$ cat src/rtl/clk_div_param.sv
// rtl/clk_div_param.sv - parametrised integer clock divider with boundary-aligned ratio changes
module clk_div_param #(
    parameter int RATIO_W       = 8,
    parameter bit ODD_HIGH_LONG = 1'b1,
    parameter bit STOP_AT_END   = 1'b1
) (
    input  logic               i_ref_clk,
    input  logic               i_rst_n,
    input  logic               i_clk_en,
    input  logic [RATIO_W-1:0] i_div_ratio,
    output logic               o_div_clk,
    output logic               o_tick,
    output logic               o_active
);

    localparam logic [0:0] ST_IDLE = 1'b0;
    localparam logic [0:0] ST_RUN  = 1'b1;

    logic [0:0]         r_state;
    logic [RATIO_W-1:0] r_cnt;
    logic [RATIO_W-1:0] r_act;
    logic [RATIO_W-1:0] r_h_act;
    logic               r_div_clk;
    logic               r_tick;
    logic               r_active;

    logic               w_ratio_ok;
    logic               w_at_end;
    logic               w_load;
    logic               w_go_idle;
    logic [RATIO_W:0]   w_n_ext;
    logic [RATIO_W:0]   w_inc_ext;
    logic [RATIO_W:0]   w_h_ext;
    logic [RATIO_W-1:0] w_cnt_inc;

    // High length is formed one bit wider so (N+1)/2 cannot wrap at the maximum ratio.
    always_comb begin
        w_n_ext   = {1'b0, i_div_ratio};
        w_inc_ext = '0;
        if (ODD_HIGH_LONG && i_div_ratio[0]) begin
            w_inc_ext = {{RATIO_W{1'b0}}, 1'b1};
        end
        w_h_ext = (w_n_ext + w_inc_ext) >> 1;
    end

    assign w_ratio_ok = (i_div_ratio >= {{(RATIO_W-1){1'b0}}, 1'b1} + {{(RATIO_W-1){1'b0}}, 1'b1});
    assign w_at_end   = (r_cnt == r_act - {{(RATIO_W-1){1'b0}}, 1'b1});
    assign w_cnt_inc  = r_cnt + {{(RATIO_W-1){1'b0}}, 1'b1};
    assign w_load     = i_clk_en && w_ratio_ok && ((r_state == ST_IDLE) || w_at_end);

    // Without a load, IDLE stays idle, a boundary ends the run, and an early stop
    // only cuts the period short when stopping at the period end is disabled.
    assign w_go_idle  = (r_state == ST_IDLE) || w_at_end || (!i_clk_en && !STOP_AT_END);

    always_ff @(posedge i_ref_clk or negedge i_rst_n) begin
        if (!i_rst_n) begin
            r_state   <= ST_IDLE;
            r_cnt     <= '0;
            r_act     <= '0;
            r_h_act   <= '0;
            r_div_clk <= 1'b0;
            r_tick    <= 1'b0;
            r_active  <= 1'b0;
        end else if (w_load) begin
            r_state   <= ST_RUN;
            r_cnt     <= '0;
            r_act     <= i_div_ratio;
            r_h_act   <= w_h_ext[RATIO_W-1:0];
            r_div_clk <= (w_h_ext != '0);
            r_tick    <= 1'b1;
            r_active  <= 1'b1;
        end else if (w_go_idle) begin
            r_state   <= ST_IDLE;
            r_cnt     <= '0;
            r_div_clk <= 1'b0;
            r_tick    <= 1'b0;
            r_active  <= 1'b0;
        end else begin
            r_cnt     <= w_cnt_inc;
            r_div_clk <= (w_cnt_inc < r_h_act);
            r_tick    <= 1'b0;
        end
    end

    assign o_div_clk = r_div_clk;
    assign o_tick    = r_tick;
    assign o_active  = r_active;

endmodule

$ cat config.mk
export PLATFORM = ihp-sg13g2
export DESIGN_NAME = clk_div_param
export DESIGN_NICKNAME = d
export VERILOG_FILES = /design/src/rtl/clk_div_param.sv
export SDC_FILE = /design/constraint.sdc
export NUM_CORES = 1
export LEC_CHECK = 0
export ABC_AREA = 1
export BUFFER_PORTS_ARGS = -buffer_cell sg13g2_buf_2
export CAP_MARGIN = 10
export CORE_MARGIN = 25
export CORE_UTILIZATION = 63
export CTS_CLUSTER_SIZE = 4
export DETAILED_ROUTE_END_ITERATION = 10
export HOLD_SLACK_MARGIN = 0.15
export PLACE_DENSITY = 0.86
export SLEW_MARGIN = 20
export SYNTH_ARGS = -nofsm -noshare
export SYNTH_HDL_FRONTEND = slang
export SYNTH_SLANG_ARGS = --single-unit
$ cat constraint.sdc
create_clock -name i_ref_clk -period 2.1 [get_ports i_ref_clk]
set_input_delay 0.105 -clock i_ref_clk [delete_from_list [all_inputs] [get_ports i_ref_clk]]
set_output_delay 0.105 -clock i_ref_clk [all_outputs]
set_load 0.005 [all_outputs]
==> results of run 1 <==
==> synth_stat cells, drive strengths merged <==
| master | n |
|---|---|
| nand2 | 71 |
| dfrbpq | 27 |
| nand3 | 25 |
| nor2 | 21 |
| inv | 15 |
| xnor2 | 11 |
| nor2b | 6 |
| xor2 | 6 |
| a21oi | 4 |
| buf | 4 |
| nand2b | 2 |
| nand4 | 2 |
| o21ai | 2 |
| a22oi | 1 |
| and2 | 1 |
| nor3 | 1 |
| nor4 | 1 |
==> repair_timing <==
action,in CTS,in global routing
endpoints found under the setup margin,0,0
hold buffers,9,0
endpoints found under the hold margin,16,0
==> registers in the layout, summed over array words and instances (netlist names) <==
signal / flops
o_div_clk: 1
r_cnt: 8
r_h_act: 8
r_act: 8
o_tick: 1
r_state: 1
==> final timing paths <==
path                                         from                      to  depth (start not counted)
min in group asynchronous                 i_rst_n        o_tick$_DFF_PN0_                          2
hold reg to reg            r_h_act[0]$_DFFE_PN0P_  r_h_act[0]$_DFFE_PN0P_                          2
setup / recovery             r_act[1]$_DFFE_PN0P_  r_h_act[2]$_DFFE_PN0P_                         12
hold / removal                           i_clk_en  r_h_act[3]$_DFFE_PN0P_                          5
max in group asynchronous                 i_rst_n  r_h_act[0]$_DFFE_PN0P_                          4
setup reg to reg             r_act[1]$_DFFE_PN0P_  r_h_act[2]$_DFFE_PN0P_                         12
==> logic make-up (layout without fill, tap and decap cells) <==
logic type / after synthesis / in the layout
AND/OR/NAND/NOR: 130 / 130
buffers and inverters: 19 / 53
XOR/XNOR: 17 / 17
AO/OA/AOI/OAI: 7 / 7
flip-flops: 27 / 27
==> worst max-delay path, cell delays in order, from the launching register on <==
cell	delay [ps]
dfrbpq_1	230
nor2_2	110
nand3_1	160
nor2_2	80
nand3_1	140
xnor2_1	130
nor2_1	80
nand2_1	70
nand2_2	80
nand2_2	100
buf_1	160
nand2_1	70
nand2_1	50
==> metrics by stage <==
step	utilization	power [mW]	setup WS, ps
4_1_cts	0.742	0.869	526
6_report	0.742	0.867	520
5_1_grt	0.742	0.889	355
2_1_floorplan	-	0.702	761
3_5_place_dp	0.696	0.720	551
3_3_place_gp	0.696	0.720	685
==> layout make-up <==
class,count,area [um2]
clock inverter,1,5.44
multi-input combinational,154,1340
clock buffer,5,45.4
timing repair buffer,32,337
fill,188,1090
inverter,15,81.6
sequential,27,1320
==> layout by cell type, fill, tap and decap left out, drive strengths merged, types with 2 or more instances in the layout <==
| master | synthesis | layout |
|---|---|---|
| xor2 | 6 | 6 |
| nor2 | 21 | 21 |
| dlygate4sd3 | 0 | 9 |
| nand2b | 2 | 2 |
| nand4 | 2 | 2 |
| dfrbpq | 27 | 27 |
| xnor2 | 11 | 11 |
| o21ai | 2 | 2 |
| nand2 | 71 | 71 |
| a21oi | 4 | 4 |
| nor2b | 6 | 6 |
| inv | 15 | 16 |
| buf | 4 | 28 |
| nand3 | 25 | 25 |
==> report_power, final <==
| part | internal (mW) | switching (mW) |
|---|---|---|
| logic | 0.0202 | 0.0194 |
| registers | 0.677 | 0 |
| clock network | 0.0495 | 0.101 |
| total | 0.747 | 0.120 |
==> routing by layer <==
layer   part of all wire  global-route usage
Metal2              0.56               0.128
Metal5                 0                   0
Metal4             0.041             0.00169
Metal3              0.40              0.0666
==> impl_metrics.toml, run 1 <==
[outcome]
status = "complete, no violations"

[clock_network]
cts.htree.levels = 2
cts_setup_buffers = 0
cts_resized = 0
clockBufferDepth = 2
cts_tree = "done"
cts-root-buf = "buf_2"
clock_sinks = 27
clkLatencyLatePin_ps = 200
numCtsBuffers = 5
clk_pin_slew_ps = 70

[place]
placed_cells = 219
portBuffers = 13
place_area_mm2 = 0.00294
gp_congestion = 0.477
hpwl_um = 3500

[setup_path]
worstPathRequired_ps = 2190
crit_path_end_kind = "register"
cp-start-kind = "register"
worstPathMaxFanout = 8
worstSetupPathType = "register to register"
arrival_ps = 1670
reg2reg_setup_slack_ps = 520

[synthesis]
synth_compound_area_frac = 0.0234
synth_cell_types = 21
synth_nets = 211
synth-simple-area-share = 0.370
synth_area_mm2 = 0.00279
syn-mean-instance-area_um2 = 13.9
yosysWarnings = 1
synthMuxAreaShare = 0
synthCells = 200
synthXorXnorAreaFrac = 0.0885
synth_top_area_frac = 0.475
ys_seq_area_frac = 0.475
synth_comb_area_leader = "simple AND/OR/NAND/NOR gates"
synth-seq-cells = 27
yosys.area.top_type = "dfrbpq_1"
synth_area_leaders = "dfrbpq_1 47%, nand2_1 18%, nand3_1 8.1%, xnor2_1 5.7%, nor2_1 4.9%"

[detailed_routing]
wl_metal3_um = 1770
wirelength_um = 4460
dr.pass1.iters = 4
ant_nets = 0
vias = 1343
drt_iter0_drc = 42
drc_errors = 0
metal4_length_um = 182
via_per_inst = 5.74
wl_metal2_um = 2510
wire_per_inst_um = 19.1

[global_routing]
gr-total-overflow = 0
grt_pass1_vias = 1329
antenna_found_initial = 0
track_usage = 0.0473
grt_start_max_net_pins = 9
grt_pass1_wl_um = 7620

[sta]
max_freq_mhz = 633
timing.hold.ws_ps = 187
max-slew-margin-rel = 0.917
final_max_slew_viol_count = 0
drv_fanout = 0
finalCritPeriodShare = 0.752
post-route-min-period_ps = 1580
hold_viol = 0
setup_tns_ps = 0
rsz0062_at_grt = "false"
worstMarginPinSlew_ps = 208
setup_viol_count_final = 0
skew_ps = 4.83

[power]
ir_drop_v = 0.00270
p_leak_nw = 86.1
p_per_area_mw_per_mm2 = 276

[hold_path]
min_path_type = "input port to register"

[finish]
final_layout_size_suffix_gt1_frac = 0.0940
n_antenna_cell = 0
fin_nets = 246
instances_no_fill = 234
fin_area_mm2 = 0.00314
syn2layout_area_growth_pct = 12.6

[floorplanning]
die_h_um = 117
die_area_mm2 = 0.0136
initial_core_util = 0.660
n_tap_cell = 0
design.core.area_mm2 = 0.00423
die_x_um = 117
ios = 14
row_count = 17

[flow_run]
drv_cap = 0
Note: power is estimated with default switching activity, not from simulation.
==> run 2, diff against run 1 <==
--- a/config.mk
+++ b/config.mk
@@ -9,11 +9,11 @@
 export BUFFER_PORTS_ARGS = -buffer_cell sg13g2_buf_2
 export CAP_MARGIN = 10
 export CORE_MARGIN = 25
-export CORE_UTILIZATION = 63
+export CORE_UTILIZATION = 59
 export CTS_CLUSTER_SIZE = 4
 export DETAILED_ROUTE_END_ITERATION = 10
 export HOLD_SLACK_MARGIN = 0.15
-export PLACE_DENSITY = 0.86
+export PLACE_DENSITY = 0.81
 export SLEW_MARGIN = 20
 export SYNTH_ARGS = -nofsm -noshare
 export SYNTH_HDL_FRONTEND = slang
==> constraint.sdc (replaced) <==
create_clock -name i_ref_clk -period 1.5 [get_ports i_ref_clk]
set_input_delay 0.075 -clock i_ref_clk [delete_from_list [all_inputs] [get_ports i_ref_clk]]
set_output_delay 0.075 -clock i_ref_clk [all_outputs]
set_load 0.005 [all_outputs]
==> run 2 against run 1 <==
Net effect:
- core utilization up 4.6 points
- first-iteration DRC count rose to 3.0 times the previous value
- global-route usage up 0.70 points
- final area up 10%
- clock power up 41%
- fmax up 9.9%
- worst hold slack better by 120 ps
- via count up 5.0%
- sequential share of layout area down 3.7 points
- wire length up 18%
- largest power group unchanged
==> impl_metrics.toml, run 2 (synthesized netlist as in run 1, its figures left out) <==
[power]
pwr-share-seq = 0.778
p_per_area_mw_per_mm2 = 353
combPwrFrac = 0.048
sw_frac_of_total = 0.140
switchingPower_mw = 0.171
p_int_mw = 1.05
p_leak_nw = 86.1
clock_power_share = 0.174
power.total_mw = 1.22
ir_drop_v = 0.00474

[detailed_routing]
wl_metal2_um = 2960
metal4_length_um = 312
via_per_inst = 5.66
wl_metal3_um = 2000
drc_errors = 0
ant_nets = 0
drt_iter0_drc = 128
wirelength_um = 5270
wire_per_inst_um = 21.2
dr.pass1.iters = 4
vias = 1410

[place]
portBuffers = 13
dp_slack_ps = -92.0
gp_congestion = 0.480
hpwl_um = 3730
place_area_mm2 = 0.00296

[clock_network]
cts-root-buf = "buf_2"
cts.htree.levels = 2
clock_sinks = 27
cts_tree = "done"
clockBufferDepth = 2
numCtsBuffers = 5
clk_pin_slew_ps = 90
clkLatencyLatePin_ps = 210

[floorplanning]
die_h_um = 119
die_x_um = 119
ios = 14
initial_core_util = 0.636
design.core.area_mm2 = 0.00438
die_area_mm2 = 0.0141
row_count = 17
n_tap_cell = 0

[setup_path]
arrival_ps = 1530
worstSetupPathType = "register to register"
worstPathMaxFanout = 6
cp-start-kind = "register"
worstPathRequired_ps = 1590
crit_path_end_kind = "register"

[sta]
drv_fanout = 0
hold_viol = 0
final_max_slew_viol_count = 0
setup_tns_ps = 0
post-route-min-period_ps = 1440
finalCritPeriodShare = 0.959
skew_ps = 14.4
setup_slack_ps = 61.7
max_freq_mhz = 695
max-slew-margin-rel = 0.903
worstMarginPinSlew_ps = 243
rsz0062_at_grt = "true"
setup_viol_count_final = 0

[finish]
final_core_util = 0.789
fin_area_mm2 = 0.00345
fin_nets = 261
top_regs = "r_act: 8 flops, r_cnt: 8 flops, r_h_act: 8 flops"
most-common-layout-cells = "41 x nand2_1, 30 x nand2_2, 25 x nand3_1"
layout_commonest_cell = "nand2_1"
syn2layout_area_growth_pct = 24.0
final_layout_size_suffix_gt1_frac = 0.265
n_antenna_cell = 0

[outcome]
status = "complete, no violations"

[global_routing]
grt_pass1_vias = 1378
gr-total-overflow = 0
grt_pass1_wl_um = 8650
grt_start_max_net_pins = 9
track_usage = 0.0543
antenna_found_initial = 0

[flow_run]
drv_cap = 0

[hold_path]
min_path_type = "register to register"
==> run 2: cell count changes in the layout (fill, tap and decap cells not counted), moves of 4 or more <==
cell	previous run	this run
dfrbpq_1	27	23
nand2_2	2	30
buf_1	10	16
nand2_1	69	41
dfrbpq_2	0	4
==> run 2: worst paths after layout <==
path | cells past startpoint | slack (ps) | endpoint | from
max | 15 | 60 | r_act[6]$_DFFE_PN0P_ | r_act[1]$_DFFE_PN0P_
max in group asynchronous | 3 | 720 | r_act[7]$_DFFE_PN0P_ | i_rst_n
min in group asynchronous | 2 | 470 | r_act[2]$_DFFE_PN0P_ | i_rst_n
max reg2reg | 15 | 60 | r_act[6]$_DFFE_PN0P_ | r_act[1]$_DFFE_PN0P_
min reg2reg | 2 | 310 | r_h_act[0]$_DFFE_PN0P_ | r_h_act[0]$_DFFE_PN0P_
min | 2 | 310 | r_h_act[0]$_DFFE_PN0P_ | r_h_act[0]$_DFFE_PN0P_
==> run 2: what timing repair did <==
action | in CTS | in global routing
setup endpoints to repair | 21 | 26
hold endpoints to repair | 19 | 0
setup buffers | 7 | 6
hold buffers | 10 | 0
resized for setup | 5 | 40
pin swaps | 4 | 11
==> run 2: metrics by stage <==
stage          std cells  hold slack [ps]
2_1_floorplan        200              172
3_3_place_gp         220              269
3_5_place_dp         220              276
4_1_cts              243              308
5_1_grt              249              330
6_report             249              306
==> run 2: metal layers <==
layer / GRT usage / share of wire / vias up
Metal1: - / - / 751
Metal2: 0.151 / 0.56 / 610
Metal3: 0.0735 / 0.38 / 49
Metal4: 0.00199 / 0.059 / 0
Metal5: 0 / 0 / -
==> run 2: worst max-delay path, cell delays in order, from the launching register on <==
cell      delay (ps)
dfrbpq_2         210
nor2_2            50
nand3_1          120
buf_1            100
buf_1             80
nand2_1           40
nand2_1           60
xnor2_1           70
nand2_1           70
nor2_2            60
nand2_2           60
nand2_2           80
nand2_2          120
buf_8            120
nand2_2           30
nand2_1           40
==> run 2: layout make-up <==
| type | instances | area (um2) |
|---|---|---|
| Multi-Input combinational cell | 154 | 1460 |
| Clock buffer | 5 | 45.4 |
| Clock inverter | 1 | 5.44 |
| Sequential cell | 27 | 1330 |
| Fill cell | 164 | 925 |
| Inverter | 15 | 87.1 |
| Timing Repair Buffer | 47 | 530 |
==> run 2: power groups by stage <==
| stage | Sequential (mW) | Clock, mW | Combinational, mW |
|---|---|---|---|
| after global routing | 0.944 | 0.251 | 0.0625 |
| after CTS | 0.948 | 0.217 | 0.0560 |
| after detailed placement | 0.968 | 0 | 0.0405 |
| after floorplan | 0.969 | 0 | 0.0138 |
| after global placement | 0.968 | 0 | 0.0392 |
| final | 0.948 | 0.212 | 0.0584 |
==> run 3, diff against run 2 <==
--- a/config.mk
+++ b/config.mk
@@ -14,6 +14,7 @@
 export DETAILED_ROUTE_END_ITERATION = 10
 export HOLD_SLACK_MARGIN = 0.15
 export PLACE_DENSITY = 0.81
+export RECOVER_POWER = 25
 export SLEW_MARGIN = 20
 export SYNTH_ARGS = -nofsm -noshare
 export SYNTH_HDL_FRONTEND = slang
==> run 3 against run 2 <==
Net effect:
- final cell count unchanged
- worst setup slack about the same
- worst hold slack about the same
- clock power about the same
- critical endpoint unchanged
==> impl_metrics.toml, run 3 (synthesized netlist as in run 1, its figures left out) <==
[detailed_routing]
drc_errors = 0
vias = 1411
wl_metal3_um = 2000
dr.pass1.iters = 4
ant_nets = 0
metal4_length_um = 301
wire_per_inst_um = 21.2
wirelength_um = 5270
drt_iter0_drc = 130
wl_metal2_um = 2970
via_per_inst = 5.67

[floorplanning]
design.core.area_mm2 = 0.00438
die_h_um = 119
row_count = 17
ios = 14
die_x_um = 119
die_area_mm2 = 0.0141
n_tap_cell = 0
initial_core_util = 0.636

[place]
placed_cells = 220
portBuffers = 13
place_area_mm2 = 0.00296
gp_congestion = 0.480
hpwl_um = 3730

[finish]
top_regs = "r_act: 8 flops, r_cnt: 8 flops, r_h_act: 8 flops"
fin_area_mm2 = 0.00345
instances_no_fill = 249
final_core_util = 0.787
fin_nets = 261
layout_commonest_cell = "nand2_1"
n_antenna_cell = 0
final_layout_size_suffix_gt1_frac = 0.253
most-common-layout-cells = "41 x nand2_1, 30 x nand2_2, 25 x nand3_1"
syn2layout_area_growth_pct = 23.8

[setup_path]
worstPathRequired_ps = 1590
arrival_ps = 1530
reg2reg_setup_slack_ps = 60
cp-start-kind = "register"
worstRegToRegCells = 15
r2r_start = "r_act[1]$_DFFE_PN0P_"
rr_endpoint = "r_act[6]$_DFFE_PN0P_"
worstPathMaxFanout = 6
crit_path_end_kind = "register"
worstSetupPathType = "register to register"

[sta]
final_max_slew_viol_count = 0
post-route-min-period_ps = 1440
worstMarginPinSlew_ps = 243
finalCritPeriodShare = 0.959
rsz0062_at_grt = "true"
setup_viol_count_final = 0
drv_fanout = 0
max-slew-margin-rel = 0.903
timing.hold.ws_ps = 306
max_freq_mhz = 695
hold_viol = 0
skew_ps = 15.1

[clock_network]
cts_tree = "done"
clkLatencyLatePin_ps = 210
clockBufferDepth = 2
clk_pin_slew_ps = 90
cts-root-buf = "buf_2"
numCtsBuffers = 5
cts.htree.levels = 2
clock_sinks = 27

[global_routing]
track_usage = 0.0543
gr-total-overflow = 0
grt_pass1_wl_um = 8650
grt_start_max_net_pins = 9
antenna_found_initial = 0
grt_pass1_vias = 1378

[power]
p_leak_nw = 85.9
ir_drop_v = 0.00474
p_per_area_mw_per_mm2 = 353

[flow_run]
drv_cap = 0

[hold_path]
whs_endpoint = "r_h_act[0]$_DFFE_PN0P_"
min_path_type = "register to register"
min_path_cells = 2
min-delay-start = "r_h_act[0]$_DFFE_PN0P_"

[outcome]
status = "complete, no violations"
==> run 3: power by group <==
| part | total [mW] | switching (mW) | internal [mW] |
|---|---|---|---|
| Sequential | 0.948 | 0 | 0.948 |
| Clock | 0.212 | 0.142 | 0.0692 |
| Combinational | 0.0581 | 0.0287 | 0.0294 |
==> run 3: per-layer routing <==
metal / track usage / share of wire
Metal2: 0.151 / 0.56
Metal3: 0.0735 / 0.38
Metal4: 0.00199 / 0.057
Metal5: 0 / 0
==> run 3: worst max-delay path, stage by stage, from the launching register on <==
cell and delay [ps]:
dfrbpq_2 210, nor2_2 50, nand3_1 120, buf_1 100, buf_1 80, nand2_1 40
nand2_1 60, xnor2_1 70, nand2_1 70, nor2_2 60, nand2_2 60, nand2_2 80
nand2_2 120, buf_8 120, nand2_2 30, nand2_1 40
==> run 3: layout make-up <==
cell class | count | area, um2
fillers | 166 | 931
flip-flops and latches | 27 | 1330
clock inverters | 1 | 5.44
inverters | 15 | 87.1
clock buffers | 5 | 45.4
repair buffers | 47 | 524
multi-input cells | 154 | 1460
==> run 3: stage by stage <==
step	setup TNS (ps)	setup WS, ps	power (mW)
after floorplan	0	161	0.983
after global placement	0	86.6	1.01
after detailed placement	-1030	-92.0	1.01
after CTS	0	45.1	1.22
after global routing	-1340	-82.8	1.26
final	0	61.5	1.22
==> run 3: worst max-delay path by stage <==
stage / startpoint / end / slack [ps] / cells past startpoint
floorplan: r_act[0]$_DFFE_PN0P_ / r_act[0]$_DFFE_PN0P_ / 160 / 12
global placement: r_act[0]$_DFFE_PN0P_ / r_act[1]$_DFFE_PN0P_ / 90 / 11
detailed placement: r_act[0]$_DFFE_PN0P_ / r_act[6]$_DFFE_PN0P_ / -90 / 12
CTS: r_act[1]$_DFFE_PN0P_ / r_act[6]$_DFFE_PN0P_ / 50 / 13
global route: r_act[0]$_DFFE_PN0P_ / r_act[6]$_DFFE_PN0P_ / -80 / 14
finish: r_act[1]$_DFFE_PN0P_ / r_act[6]$_DFFE_PN0P_ / 60 / 15
==> run 3: repair_timing <==
action	CTS	global route
pin swaps	4	11
endpoints found under the setup margin	21	26
endpoints found under the hold margin	19	0
resized for setup	5	40
setup buffers	7	6
hold buffers	10	0
